--- src/rtl/dot_seq.sv ---
// Dot-product operand sequencer: fetches A[i] and strided B[i] from a synchronous
// operand memory and drives the external ALU with MUL then ADD per element pair.
module dot_seq #(
    parameter int ADDR_W = 8,
    parameter int LEN_W  = 4
) (
    input  logic              clk,
    input  logic              rst,
    input  logic              start,
    input  logic [LEN_W-1:0]  len,
    input  logic [ADDR_W-1:0] base_a,
    input  logic [ADDR_W-1:0] base_b,
    input  logic [ADDR_W-1:0] stride_b,
    output logic [ADDR_W-1:0] mem_addr,
    output logic              mem_rd,
    input  logic [15:0]       mem_rdata,
    output logic [15:0]       alu_in1,
    output logic [15:0]       alu_in2,
    output logic [2:0]        alu_control,
    input  logic [15:0]       alu_out,
    output logic              busy,
    output logic              done,
    output logic [15:0]       result
);

    localparam logic [2:0] ALU_NOP = 3'b000;
    localparam logic [2:0] ALU_MUL = 3'b001;
    localparam logic [2:0] ALU_ADD = 3'b010;

    typedef enum logic [2:0] {
        S_IDLE, S_FETCH_A, S_FETCH_B, S_LATCH_B, S_MUL, S_ADD, S_ACC, S_DONE
    } state_t;

    state_t            state, state_nxt;
    logic [LEN_W-1:0]  len_q, k;
    logic [ADDR_W-1:0] stride_q, a_ptr, b_ptr;
    logic [15:0]       a_reg, b_reg, acc, result_q;

    // NOTE: sequential state uses non-blocking assignments so every register
    // samples pre-edge values, independent of statement order.
    always_ff @(posedge clk or posedge rst) begin
        if (rst) begin
            state    <= S_IDLE;
            len_q    <= '0;
            k        <= '0;
            stride_q <= '0;
            a_ptr    <= '0;
            b_ptr    <= '0;
            a_reg    <= '0;
            b_reg    <= '0;
            acc      <= '0;
            result_q <= '0;
        end else begin
            state <= state_nxt;
            case (state)
                S_IDLE: begin
                    if (start) begin
                        acc <= '0;
                        if (len != '0) begin
                            len_q    <= len;
                            stride_q <= stride_b;
                            a_ptr    <= base_a;
                            b_ptr    <= base_b;
                            k        <= '0;
                        end
                    end
                end
                S_FETCH_B: a_reg <= mem_rdata;
                S_LATCH_B: b_reg <= mem_rdata;
                S_ACC: begin
                    acc   <= alu_out;
                    a_ptr <= a_ptr + ADDR_W'(1);
                    b_ptr <= b_ptr + stride_q;
                    k     <= k + LEN_W'(1);
                end
                S_DONE:  result_q <= acc;
                default: ;
            endcase
        end
    end

    // NOTE: every combinational output gets a default first, so no path can
    // leave a signal unassigned and infer a latch.
    always_comb begin
        state_nxt   = state;
        mem_addr    = '0;
        mem_rd      = 1'b0;
        alu_in1     = '0;
        alu_in2     = '0;
        alu_control = ALU_NOP;
        done        = 1'b0;
        case (state)
            S_IDLE: begin
                if (start) state_nxt = (len == '0) ? S_DONE : S_FETCH_A;
            end
            S_FETCH_A: begin
                mem_addr  = a_ptr;
                mem_rd    = 1'b1;
                state_nxt = S_FETCH_B;
            end
            S_FETCH_B: begin
                mem_addr  = b_ptr;
                mem_rd    = 1'b1;
                state_nxt = S_LATCH_B;
            end
            S_LATCH_B: state_nxt = S_MUL;
            S_MUL: begin
                alu_control = ALU_MUL;
                alu_in1     = a_reg;
                alu_in2     = b_reg;
                state_nxt   = S_ADD;
            end
            S_ADD: begin
                // The product is still sitting in the ALU output register.
                alu_control = ALU_ADD;
                alu_in1     = acc;
                alu_in2     = alu_out;
                state_nxt   = S_ACC;
            end
            S_ACC: begin
                state_nxt = (k == len_q - LEN_W'(1)) ? S_DONE : S_FETCH_A;
            end
            S_DONE: begin
                done      = 1'b1;
                state_nxt = S_IDLE;
            end
            default: state_nxt = S_IDLE;
        endcase
    end

    assign busy   = (state != S_IDLE);
    assign result = (state == S_DONE) ? acc : result_q;

endmodule

--- config.mk ---
export PLATFORM = asap7
export DESIGN_NAME = dot_seq
export DESIGN_NICKNAME = d
export VERILOG_FILES = /design/src/rtl/dot_seq.sv
export SDC_FILE = /design/constraint.sdc
export NUM_CORES = 1
export LEC_CHECK = 0
export ABC_AREA = 1
export BUFFER_PORTS_ARGS = -buffer_cell BUFx2_ASAP7_75t_R
export CORE_ASPECT_RATIO = 0.5
export CORE_UTILIZATION = 61
export CORNER = TC
export CTS_CLUSTER_DIAMETER = 50
export CTS_CLUSTER_SIZE = 24
export DETAILED_ROUTE_END_ITERATION = 16
export PLACE_DENSITY = 0.91
export SLEW_MARGIN = 20
export SYNTH_ARGS = -nofsm -noshare
export SYNTH_HDL_FRONTEND = slang
export SYNTH_SLANG_ARGS = --single-unit
--- constraint.sdc ---
# times in ps, capacitances in fF
create_clock -name clk -period 580 [get_ports clk]
set_input_delay 29 -clock clk [delete_from_list [all_inputs] [get_ports clk]]
set_output_delay 29 -clock clk [all_outputs]
set_load 0.5 [all_outputs]
# [After elaboration in Yosys (flattened, before gate mapping)]
# Cells that the tools add are included.
[totals] elab_cells=55 ff_bits=99
[op_classes] reduce_logical=9 muxes=22 n_eq_ne=10 n_addsub=4
[op_table] cell="case mux 16 bit (2 select lines)" count=3
[op_table] cell="case mux 8 bit (2 select lines)" count=3
[op_table] cell="two-way mux 16 bit" count=2
[op_table] cell="two-way mux 8 bit" count=4
[op_table] cell="case mux 3 bit (8 select lines)" count=1
[op_table] cell="== test 3 bit, second input constant" count=4
[op_table] cell="two-way mux 3 bit" count=3
[op_table] cell="adder 8 x 1 -> 8 bit, second input constant" count=1
[op_table] cell="adder 8 bit" count=1
[op_table] cell="two-way mux 4 bit" count=2
[op_table] cell="case mux 4 bit (2 select lines)" count=1
[op_table] cell="== test 3 x 2 -> 1 bit, second input constant" count=2
[op_table] cell="AND reduction 3 bit" count=2
[op_table] cell="adder 4 x 1 -> 4 bit, second input constant" count=1
[op_table] cell="== test 4 bit" count=1
[op_table] cell="zero test 4 bit" count=1
[op_table] cell="!= test 2 bit, second input constant" count=2
[op_table] cell="case mux 2 bit (2 select lines)" count=1
[op_table] cell="nonzero test 4 bit" count=1
[op_table] cell="subtractor 4 x 1 -> 4 bit, second input constant" count=1
[op_table] cell="== test 3 x 1 -> 1 bit, second input constant" count=1
[op_table] cell="zero test 3 bit" count=1
[op_table] cell="nonzero test 3 bit" count=1
[op_table] cell="two-way mux 1 bit" count=2
[op_table] cell="3 further kinds" count=3

# [Depth between registers and ports, before layout]
# Gate-level depths: netlist of run 1.
[depth] ltp_word=4 ltp_mapped=8 ltp_nobuf=8

# [Worst setup path before layout of run 1]
# No wires, ideal clock.
[synth_timing] kind="register -> register" from="register stride_q[0]" to="register b_ptr[5]" slack_ps=300.3 period_less_slack_ps=279.7 setup_time_ps=24.8 arrival_ps=254.9 stages_incl_launch_ff=9 path_cell_list="DFFASRHQNx1 NOR2x1 FAx1 INVx1 FAx1 INVx1 AO21x1 XOR2x2 OAI21x1"
[synth_via] elab_chain_len=2
[synth_rtl] item="from (decl)" line_no="36" rtl="logic [ADDR_W-1:0] stride_q, a_ptr, b_ptr;"
[synth_rtl] item="from (signal assigned)" line_no="61" rtl="stride_q <= stride_b;"
[synth_rtl] item="adder 8 bit" line_no="73" rtl="b_ptr <= b_ptr + stride_q;"
[synth_rtl] item="case mux 8 bit (2 select lines)" line_no="55" rtl="case (state)"
[synth_rtl] item="to (signal assigned)" line_no="63" rtl="b_ptr <= base_b;"
[synth_rtl] item="to (signal assigned)" line_no="73"
[synth_rtl] item="to (decl)" line_no="36"
# No other way between the ends.
# A chain may end at the register's enable or synchronous reset.

# [Worst setup path in the final report of run 1]
[layout_timing] from="register state[2]" to="output alu_in2[7]"
[layout_via] elab_chain_len=2 word_cells_on_any_way=3
[layout_rtl] item="from (decl)" line_no="34" rtl="state_t state, state_nxt;"
[layout_rtl] item="from (signal assigned)" line_no="54" rtl="state <= state_nxt;"
[layout_rtl] item="== test 3 bit" line_no="92" rtl="case (state)"
[layout_rtl] item="case mux 16 bit (2 select lines) (*)" line_no="92"
[layout_rtl] item="to (decl)" line_no="18" rtl="output logic [15:0] alu_in2,"
# Mark *: on every way between the ends. The rest lies on a longest branch, timed or not.

==> results.cfg, run 1 <==
[timing]
final_min_period_over_clock_period_pct = 81.0
max_freq_ghz = 2.13
final_tns_setup_ps = 0
finalWorstSetupSlack_ps = 110
hold_viol = 3
finClkSkew_ps = 5.28
max_slew_violation_count = 0
grt_setup_unrepaired = no
final.hold.worst_slack_ps = -2.51
post-route-min-period_ps = 470
report.final.setup_viol = 0
slew-limit-headroom_pct = 39.7
slew_worst_pin_ps = 193

[routing]
drc = 0
wirelength_mm = 1.79
via_count = 6391
drtIter0Drc = 255
routed_wire_length_per_instance_um = 1.94
via_per_inst = 6.90
m2Wirelength_um = 558
m4RoutedLength_um = 265
first_pass_iters = 4
route.m3.wl_um = 890
detail-route-antenna-nets = 0

[place]
post-place-ws_ps = 197
hpwlAfterDp_mm = 1.19
placer_s_final_routability_congestion_estimate = 0.621
port_buffers = 123
placed_cells_incl_taps = 797

[yosys]
synth_cell_type_count = 35
avgSynthCellArea_sq_um = 0.144
post-synth-top-area-cell = DFFASRHQNx1_ASAP7_75t_R
part_of_the_yosys_area_used_for_sequential_elements_pct = 47.4
synth_top_area_share_pct = 47.4
ys_seq_elements = 99
synth.area.top_cells = DFFASRHQNx1_ASAP7_75t_R, NOR2x1_ASAP7_75t_R, AO21x1_ASAP7_75t_R, AO32x1_ASAP7_75t_R, INVx1_ASAP7_75t_R
synthTopCellsByCount = DFFASRHQNx1_ASAP7_75t_R, INVx1_ASAP7_75t_R, NOR2x1_ASAP7_75t_R
synth_async_sr_flop_share_pct = 100
syn-cell-area_sq_um = 79.2
yosysMostFrequentCell = DFFASRHQNx1_ASAP7_75t_R
postSynth.topFlopCell = DFFASRHQNx1_ASAP7_75t_R
synthCells = 549
yosysWarnings = 1

[worst_setup_path]
max_stage_delay_ps = 112
cp.arrival_ps = 441
setup.worst_path.start_class = register
worstPathCellList = INVx1 -> BUFx3 -> AND3x1 -> AO32x1 -> BUFx2
critical_path.n_buffers_inverters = 3
timing.critical_path.max_delay_family = simple AND/OR/NAND/NOR gates
crit_path_end_kind = output port
timing_worst_setup_path_type = register to output port
required_ps = 551
critical_path_peak_fanout = 35
cp_slowest_cell = AND3x1_ASAP7_75t_R

[clocking]
worst_skew_pair.late_latency_ps = 67
numCtsBuffers = 9
cts_root_buffer = BUFx4_ASAP7_75t_R
clk_pin_slew_worst_paths_ps = 31
clock_tree_from_tritoncts = built
post-cts-setup-buffers = 0
resized_gates_after_cts = 0
cts-htree-levels = 3
cts-hold-fix-buffers = 111
clock_tree.buffer_depth = 2
clock_sinks = 99

[cells_and_area]
final_core_util_pct = 81.3
final_cells = 926
flow.area_growth_from_synthesis_pct = 28.9
nets = 928
diodes = 0
layout-drive-gt1-share_pct = 36.8

[floorplan]
die_area_sq_um = 182
start_util_pct = 63.0
rows = 29
io-pin-count = 125
chipHeight_um = 10.1
die_w_um = 18.1
core_region_area_sq_um = 126

[grt]
global_route.overflow_total = 0
maximum_number_of_pins_on_one_net_before_global_route_repair = 62
grt_use_total_pct = 12.1
number_of_global_route_vias_before_repair = 5940
wire_length_of_the_first_global_routing_pass_mm = 2.84

[job]
drv.max_cap_violation_count = 0

[status]
outcome = finished with violations
failing_checks = negative hold slack

[power]
cellLeakagePower_uw = 0.0694
fin_total_pwr_uw = 1020
ir_worst_vdd_mv = 3.88
power.density_cell_area_mw_per_mm2 = 10000

[min_path]
hold_crit_class = primary input to async pin
==> cell type report <==
| class | count | area (sq um) |
|---|---|---|
| sequential | 99 | 37.5 |
| multi-input combinational | 326 | 34.3 |
| fill | 545 | 23.5 |
| timing repair buffer | 242 | 17.9 |
| tie | 100 | 4.37 |
| inverter | 85 | 3.83 |
| tap | 58 | 1.69 |
| clock inverter | 6 | 1.30 |
| clock buffer | 10 | 1.12 |
==> cells by family after synthesis <==
group	Yosys count	share of synthesized area, %
AO/OA/AOI/OAI	173	23.7
AND/OR/NAND/NOR	136	16.1
buffers and inverters	122	9.12
flip-flops	99	47.4
XOR/XNOR	15	3.04
adder cells (fa/ha/maj)	2	0.516
other	2	0.111
==> layout by cell type (no fill, tap or decap), drive strengths merged <==
| master | netlist | routed |
|---|---|---|
| AOI22 | 7 | 7 |
| INV | 85 | 88 |
| NOR3 | 4 | 4 |
| AND2 | 15 | 15 |
| OAI22 | 1 | 1 |
| OR2 | 3 | 3 |
| NOR2 | 79 | 79 |
| AO21 | 75 | 75 |
| TIEHI | 1 | 99 |
| NAND3 | 3 | 3 |
| NAND2 | 21 | 21 |
| AND3 | 9 | 9 |
| AOI21 | 7 | 7 |
| XNOR2 | 6 | 6 |
| FA | 2 | 2 |
| OR3 | 2 | 2 |
| TIELO | 1 | 1 |
| AO32 | 40 | 40 |
| OAI21 | 18 | 18 |
| AOI211 | 2 | 2 |
| OA21 | 4 | 4 |
| DFFASRHQN | 99 | 99 |
| CKINVDC | 0 | 3 |
| AO22 | 19 | 19 |
| BUF | 37 | 252 |
| XOR2 | 9 | 9 |
==> where the power goes <==
| part | switching [uW] | internal, uW |
|---|---|---|
| sequential | 72.8 | 300 |
| combinational | 281 | 248 |
| clock | 77.9 | 43.9 |
==> path summary, 6_finish.rpt <==
| path | end | slack [ps] | start | depth (start not counted) |
|---|---|---|---|---|
| max | alu_in2[7] | 110 | state[2] | 5 |
| min | a_ptr[7] | -3 | rst | 2 |
| max reg2reg | state[2] | 216 | state[2] | 5 |
| min reg2reg | acc[1] | 70 | acc[1] | 2 |
| max in group asynchronous | b_reg[10] | 449 | rst | 3 |
| min in group clk | a_ptr[4] | 4 | base_a[4] | 4 |
==> worst register-to-register path, stage delays in order (launching register included) <==
cell and delay, ps:
DFFASRHQNx1_ASAP7_75t_R 110, INVx1_ASAP7_75t_R 22, BUFx3_ASAP7_75t_R 51, AND3x1_ASAP7_75t_R 114, AOI211x1_ASAP7_75t_R 37, AOI21x1_ASAP7_75t_R 16
==> layer usage <==
metal  vias to the layer above  track usage, %
M1                        2349               -
M2                        3353            27.3
M3                         587            24.6
M4                         100            4.01
M5                           2            3.19
M6                           0               0
M7                           -               0
==> stage by stage <==
stage | area [sq um] | hold WS [ps]
6_report | 102 | -2.51
3_5_place_dp | 91.2 | 53.7
3_3_place_gp | 91.2 | 53.3
2_1_floorplan | 83.4 | 34.1
4_1_cts | 102 | 1.47
5_1_grt | 102 | 0.712
No activity file was read; power rests on OpenSTA's default activity.
==> run 2: changes to the inputs <==
- ABC_AREA: 1 -> 0
- CORE_UTILIZATION: 61 -> 56
- PLACE_DENSITY: 0.91 -> 0.85
- clock period: 580 -> 470 ps (I/O delays scaled with it)
==> run 2 against run 1 <==
The flow now finishes without violations. Count of clock-buffer cells in the layout is the same. Final area shrank 2.3%. Sequential power grew 47%. Critical path depth grew 1. Wire length shrank 2.7%. Power grew 35%. Clock power grew 16%. Final cell count shrank 5.1%. Combinational power grew 31%. Die area grew 4.7%. Largest cell class unchanged.
==> results.cfg, run 2 <==
[status]
outcome = finished, final reports clean

[grt]
maximum_number_of_pins_on_one_net_before_global_route_repair = 58
number_of_global_route_vias_before_repair = 5692
wire_length_of_the_first_global_routing_pass_mm = 2.77
global_route.overflow_total = 0
grt_use_total_pct = 11.1

[clocking]
clock_tree.buffer_depth = 2
clock_tree_from_tritoncts = built
numCtsBuffers = 9
cts-htree-levels = 3
cts_root_buffer = BUFx4_ASAP7_75t_R
resized_gates_after_cts = 0
clock_sinks = 99
clk_pin_slew_worst_paths_ps = 29
worst_skew_pair.late_latency_ps = 68

[timing]
hold_viol = 0
slew_worst_pin_ps = 182
post-route-min-period_ps = 414
final_tns_setup_ps = 0
slew-limit-headroom_pct = 43.1
max_slew_violation_count = 0
finClkSkew_ps = 6.14
max_freq_ghz = 2.42
final_min_period_over_clock_period_pct = 88.0
report.final.setup_viol = 0
grt_setup_unrepaired = no

[worst_setup_path]
setup.worst_path.start_class = register
timing.rr.start = state[0]
critical_path_peak_fanout = 18
cp.arrival_ps = 390
required_ps = 447
timing_worst_setup_path_type = register to output port
startpoint = state[0]
rr_worst_depth = 5
crit_path_end_kind = output port

[floorplan]
core_region_area_sq_um = 133
io-pin-count = 125
start_util_pct = 57.5
die_area_sq_um = 191
rows = 30
chipHeight_um = 10.3
die_w_um = 18.5

[yosys]
synth.area.top_cells = DFFASRHQNx1_ASAP7_75t_R, OA21x2_ASAP7_75t_R, NAND2x1_ASAP7_75t_R, OAI22x1_ASAP7_75t_R, AO32x1_ASAP7_75t_R
synth_top_area_share_pct = 48.9
ys_seq_elements = 99
synthCells = 498
synthTopCellsByCount = DFFASRHQNx1_ASAP7_75t_R, INVx1_ASAP7_75t_R, OA21x2_ASAP7_75t_R
post-synth-top-area-cell = DFFASRHQNx1_ASAP7_75t_R
avgSynthCellArea_sq_um = 0.154
synth_async_sr_flop_share_pct = 100
postSynth.topFlopCell = DFFASRHQNx1_ASAP7_75t_R
syn-cell-area_sq_um = 76.7
yosysMostFrequentCell = DFFASRHQNx1_ASAP7_75t_R
part_of_the_yosys_area_used_for_sequential_elements_pct = 48.9
synth_cell_type_count = 46
yosysWarnings = 1

[cells_and_area]
layout-drive-gt1-share_pct = 48.0
flow.area_growth_from_synthesis_pct = 30.0
diodes = 0
nets = 879
final_cell_area_sq_um = 99.7
layout.cells.most_common_list = BUFx2_ASAP7_75t_R, DFFASRHQNx1_ASAP7_75t_R, TIEHIx1_ASAP7_75t_R, INVx1_ASAP7_75t_R, OA21x2_ASAP7_75t_R
final_common_cell = BUFx2_ASAP7_75t_R

[routing]
routed_wire_length_per_instance_um = 1.99
via_count = 6157
first_pass_iters = 4
detail-route-antenna-nets = 0
drtIter0Drc = 198
drc = 0
via_per_inst = 7.00
wirelength_mm = 1.75

[place]
postPlaceCellArea_sq_um = 89.5
port_buffers = 123
placer_s_final_routability_congestion_estimate = 0.578
hpwlAfterDp_mm = 1.22

[job]
drv.max_cap_violation_count = 0

[power]
cellLeakagePower_uw = 0.0686
ir_worst_vdd_mv = 6.04
power.density_cell_area_mw_per_mm2 = 13800

[min_path]
hold_crit_class = primary input to async pin
## run 2: changes by cell type after synthesis, sizes merged, moves of 6 or more
cell	change
AND2	-7
AND3	-6
AO21	-56
AO32	-16
INV	-19
NAND2	+22
NOR2	-70
OA21	+57
OAI21	-16
OAI22	+23
OR2	+24
OR3	+9
## run 2: cell type report
cell class	instances	area [sq um]
Sequential cell	99	37.5
Fill cell	632	33.7
Multi-Input combinational cell	297	33.2
Timing Repair Buffer	241	17.7
Tie cell	100	4.37
Inverter	66	3.02
Tap cell	60	1.75
Clock inverter	6	1.11
Clock buffer	10	0.991
## run 2: stage by stage
stage / power [uW] / std cells / utilization, % / setup slack, ps / hold slack (ps)
global route: 1420 / 879 / 74.7 / 40.8 / 2.23
CTS: 1380 / 879 / 74.7 / 58.7 / 4.79
floorplan: 1110 / 596 / - / 158 / 29.4
detailed placement: 1230 / 752 / 67.1 / 130 / 49.5
global placement: 1210 / 752 / 67.1 / 133 / 47.3
finish: 1380 / 879 / 74.7 / 56.3 / 0.0880
## run 2: kinds of logic after synthesis
| group | synth area share [%] |
|---|---|
| AO/OA/AOI/OAI | 25.6 |
| XOR/XNOR | 3.57 |
| adder cells (fa/ha/maj) | 0.875 |
| buffers and inverters | 7.59 |
| flip-flops | 48.9 |
| other | 0.114 |
| AND/OR/NAND/NOR | 13.3 |
## run 2: repair_timing
action                                 CTS  global route
hold buffers                           111             0
endpoints found under the hold margin  132             0
setup buffers                            0             0
## run 2: final timing paths
check	slack, ps	to
max	56	alu_in2[9]
min	0.09	b_reg[11]
max reg2reg	120	a_ptr[3]
min reg2reg	65	result_q[3]
max in group asynchronous	326	b_ptr[7]
min in group clk	5	a_ptr[7]
## run 2: power breakdown
group | internal [uW] | leakage [uW] | switching, uW
logic | 389 | 0.0492 | 306
clock network | 46.3 | 0.00202 | 94.3
registers | 427 | 0.0174 | 118
total | 862 | 0.0686 | 518
## run 2: critical path, stage by stage, from the launching register on
cell,delay (ps)
DFFASRHQNx1_ASAP7_75t_R,97
INVx1_ASAP7_75t_R,24
OR3x1_ASAP7_75t_R,51
BUFx3_ASAP7_75t_R,47
INVx2_ASAP7_75t_R,45
AO22x1_ASAP7_75t_R,38
BUFx2_ASAP7_75t_R,19
## run 2: layer usage
layer	vias to the layer above	global-route usage, %	part of all wire (%)	wire, um
M7	-	0	0	0
M6	0	0	0	0
M5	0	3.78	4.6	80
M4	86	4.03	15	267
M3	544	21.2	48	838
M2	3289	25.7	32	559
M1	2238	-	-	-
==> run 3: changes to the inputs <==
- ABC_CLOCK_PERIOD_IN_PS: default -> 470
- CORE_UTILIZATION: 56 -> 55
- PLACE_DENSITY: 0.85 -> 0.84
==> run 3 against run 2 <==
The flow now finishes with violations (negative hold slack). Power rose by 0.28%. Final area barely moved. Final cell count rose by 0.11%. Sequential power barely moved. Register-to-register slack got worse by 9 ps. Largest cell class unchanged. Flip-flop and latch count did not move. Via count rose by 0.80%. Wire length rose by 0.86%. Critical endpoint is now alu_in2[5]. Setup slack improved by 5.2 ps. Global-route usage barely moved. Die area rose by 1.5%.
==> results.cfg, run 3 (same netlist as run 2, synthesis figures left out) <==
[grt]
groute.layer.m4.usage_pct = 3.26
wire_length_of_the_first_global_routing_pass_mm = 2.77
m2_usage_pct = 26.4
grt_util_m3_pct = 21.8
global_route.overflow_total = 0
number_of_global_route_vias_before_repair = 5704
grt-busiest-layer = M2
grt_use_total_pct = 11.0
maximum_number_of_pins_on_one_net_before_global_route_repair = 100

[job]
drv.max_cap_violation_count = 0

[status]
outcome = finished with violations
failing_checks = negative hold slack

[place]
postPlaceCellArea_sq_um = 89.6
port_buffers = 123
placer_s_final_routability_congestion_estimate = 0.637
hpwlAfterDp_mm = 1.23

[cells_and_area]
nets = 880
layout.cells.most_common_list = BUFx2_ASAP7_75t_R, DFFASRHQNx1_ASAP7_75t_R, TIEHIx1_ASAP7_75t_R, INVx1_ASAP7_75t_R, OA21x2_ASAP7_75t_R
final_common_cell = BUFx2_ASAP7_75t_R
layout-drive-gt1-share_pct = 48.0
fillerInstances = 646
flow.area_growth_from_synthesis_pct = 29.9
final_cell_area_sq_um = 99.6
final_core_util_pct = 74.0
diodes = 0

[worst_setup_path]
cp.arrival_ps = 385
crit_path_end_kind = output port
cp_slowest_cell = DFFASRHQNx1_ASAP7_75t_R
critical_path.n_buffers_inverters = 4
critical_path_peak_fanout = 21
worstPathCellList = BUFx3 -> INVx1 -> OR3x1 -> INVx2 -> AO22x1 -> BUFx2
timing_worst_setup_path_type = register to output port
required_ps = 447
setup.worst_path.start_class = register
max_stage_delay_ps = 87
timing.critical_path.max_delay_family = buffers and inverters

[floorplan]
io-pin-count = 125
core_region_area_sq_um = 135
start_util_pct = 56.9
chipHeight_um = 10.3
die_area_sq_um = 193
die_w_um = 18.7
rows = 30

[timing]
max_freq_ghz = 2.45
final.hold.worst_slack_ps = -0.346
grt_setup_unrepaired = no
finClkSkew_ps = 6.03
slew-limit-headroom_pct = 36.5
hold_viol = 2
final_tns_setup_ps = 0
slew_worst_pin_ps = 203
report.final.setup_viol = 0
post-route-min-period_ps = 409
max_slew_violation_count = 0
final_min_period_over_clock_period_pct = 86.9

[power]
fin_total_pwr_uw = 1380
power.density_cell_area_mw_per_mm2 = 13900
cellLeakagePower_uw = 0.0689
ir_worst_vdd_mv = 6.09

[routing]
drtIter0Drc = 186
first_pass_iters = 4
drc = 0
via_count = 6206
routed_wire_length_per_instance_um = 2.00
route.m3.wl_um = 863
via_per_inst = 7.05
m4RoutedLength_um = 228
m2Wirelength_um = 596
detail-route-antenna-nets = 0
wirelength_mm = 1.76

[clocking]
clock_tree.buffer_depth = 2
clock_tree_from_tritoncts = built
cts_root_buffer = BUFx4_ASAP7_75t_R
clock_sinks = 99
worst_skew_pair.late_latency_ps = 68
cts-htree-levels = 3
numCtsBuffers = 9
clk_pin_slew_worst_paths_ps = 32

[min_path]
hold_crit_class = primary input to async pin
==> run 3: cell count changes in the layout (fill, tap and decap cells not counted) <==
cell,previous run,this run
BUFx6f_ASAP7_75t_R,0,1
CKINVDCx5p33_ASAP7_75t_R,1,0
INVx4_ASAP7_75t_R,1,0
INVx5_ASAP7_75t_R,2,3
INVx6_ASAP7_75t_R,1,2
==> run 3: stage by stage <==
| step | instances | setup slack [ps] |
|---|---|---|
| after global routing | 880 | 47.8 |
| after CTS | 880 | 62.4 |
| after global placement | 753 | 119 |
| final | 880 | 61.5 |
| after floorplan | 596 | 158 |
| after detailed placement | 753 | 111 |
==> run 3: final cells by class <==
class | instances | area, sq um | share of cell area [%]
sequential | 99 | 37.5 | 37.7
multi-input combinational | 297 | 33.2 | 33.4
timing repair buffer | 242 | 17.8 | 17.9
tie | 100 | 4.37 | 4.39
inverter | 66 | 3.02 | 3.03
tap | 60 | 1.75 | 1.76
clock buffer | 10 | 0.991 | 0.995
clock inverter | 6 | 0.919 | 0.922
==> run 3: power breakdown <==
group / total (uW) / leakage, uW / switching, uW / internal, uW
logic: 697 / 0.0494 / 308 / 389
clock network: 142 / 0.00206 / 95.6 / 46.6
registers: 545 / 0.0174 / 117 / 427
total: 1380 / 0.0689 / 521 / 863
==> run 3: repair_timing <==
| item | in CTS | in global routing |
|---|---|---|
| gates resized for setup | 0 | 0 |
| setup buffers | 0 | 0 |
| hold buffers | 111 | 0 |
| endpoints found under the hold margin | 77 | 0 |
==> run 3: final timing paths <==
check	start	to	slack (ps)	cells past startpoint
max in group asynchronous	rst	a_ptr[4]	404	4
max	state[0]	alu_in2[5]	61	6
min in group clk	stride_b[5]	stride_q[5]	3	5
max reg2reg	state[0]	state[2]	111	5
min	rst	a_reg[13]	-0.3	4
min reg2reg	result_q[11]	result_q[11]	66	2
==> run 3: per-layer routing <==
metal,share of wire (%),vias up
M4,13,90
M6,0.17,0
M7,0,-
M1,-,2241
M2,34,3365
M3,49,507
M5,3.9,3
==> run 3: worst register-to-register path: cells and delay by family (launching register included) <==
family / cells / stage delay, ps
AND/OR/NAND/NOR: 2 / 108
buffers and inverters: 2 / 130
AO/OA/AOI/OAI: 1 / 21
flip-flops: 1 / 88
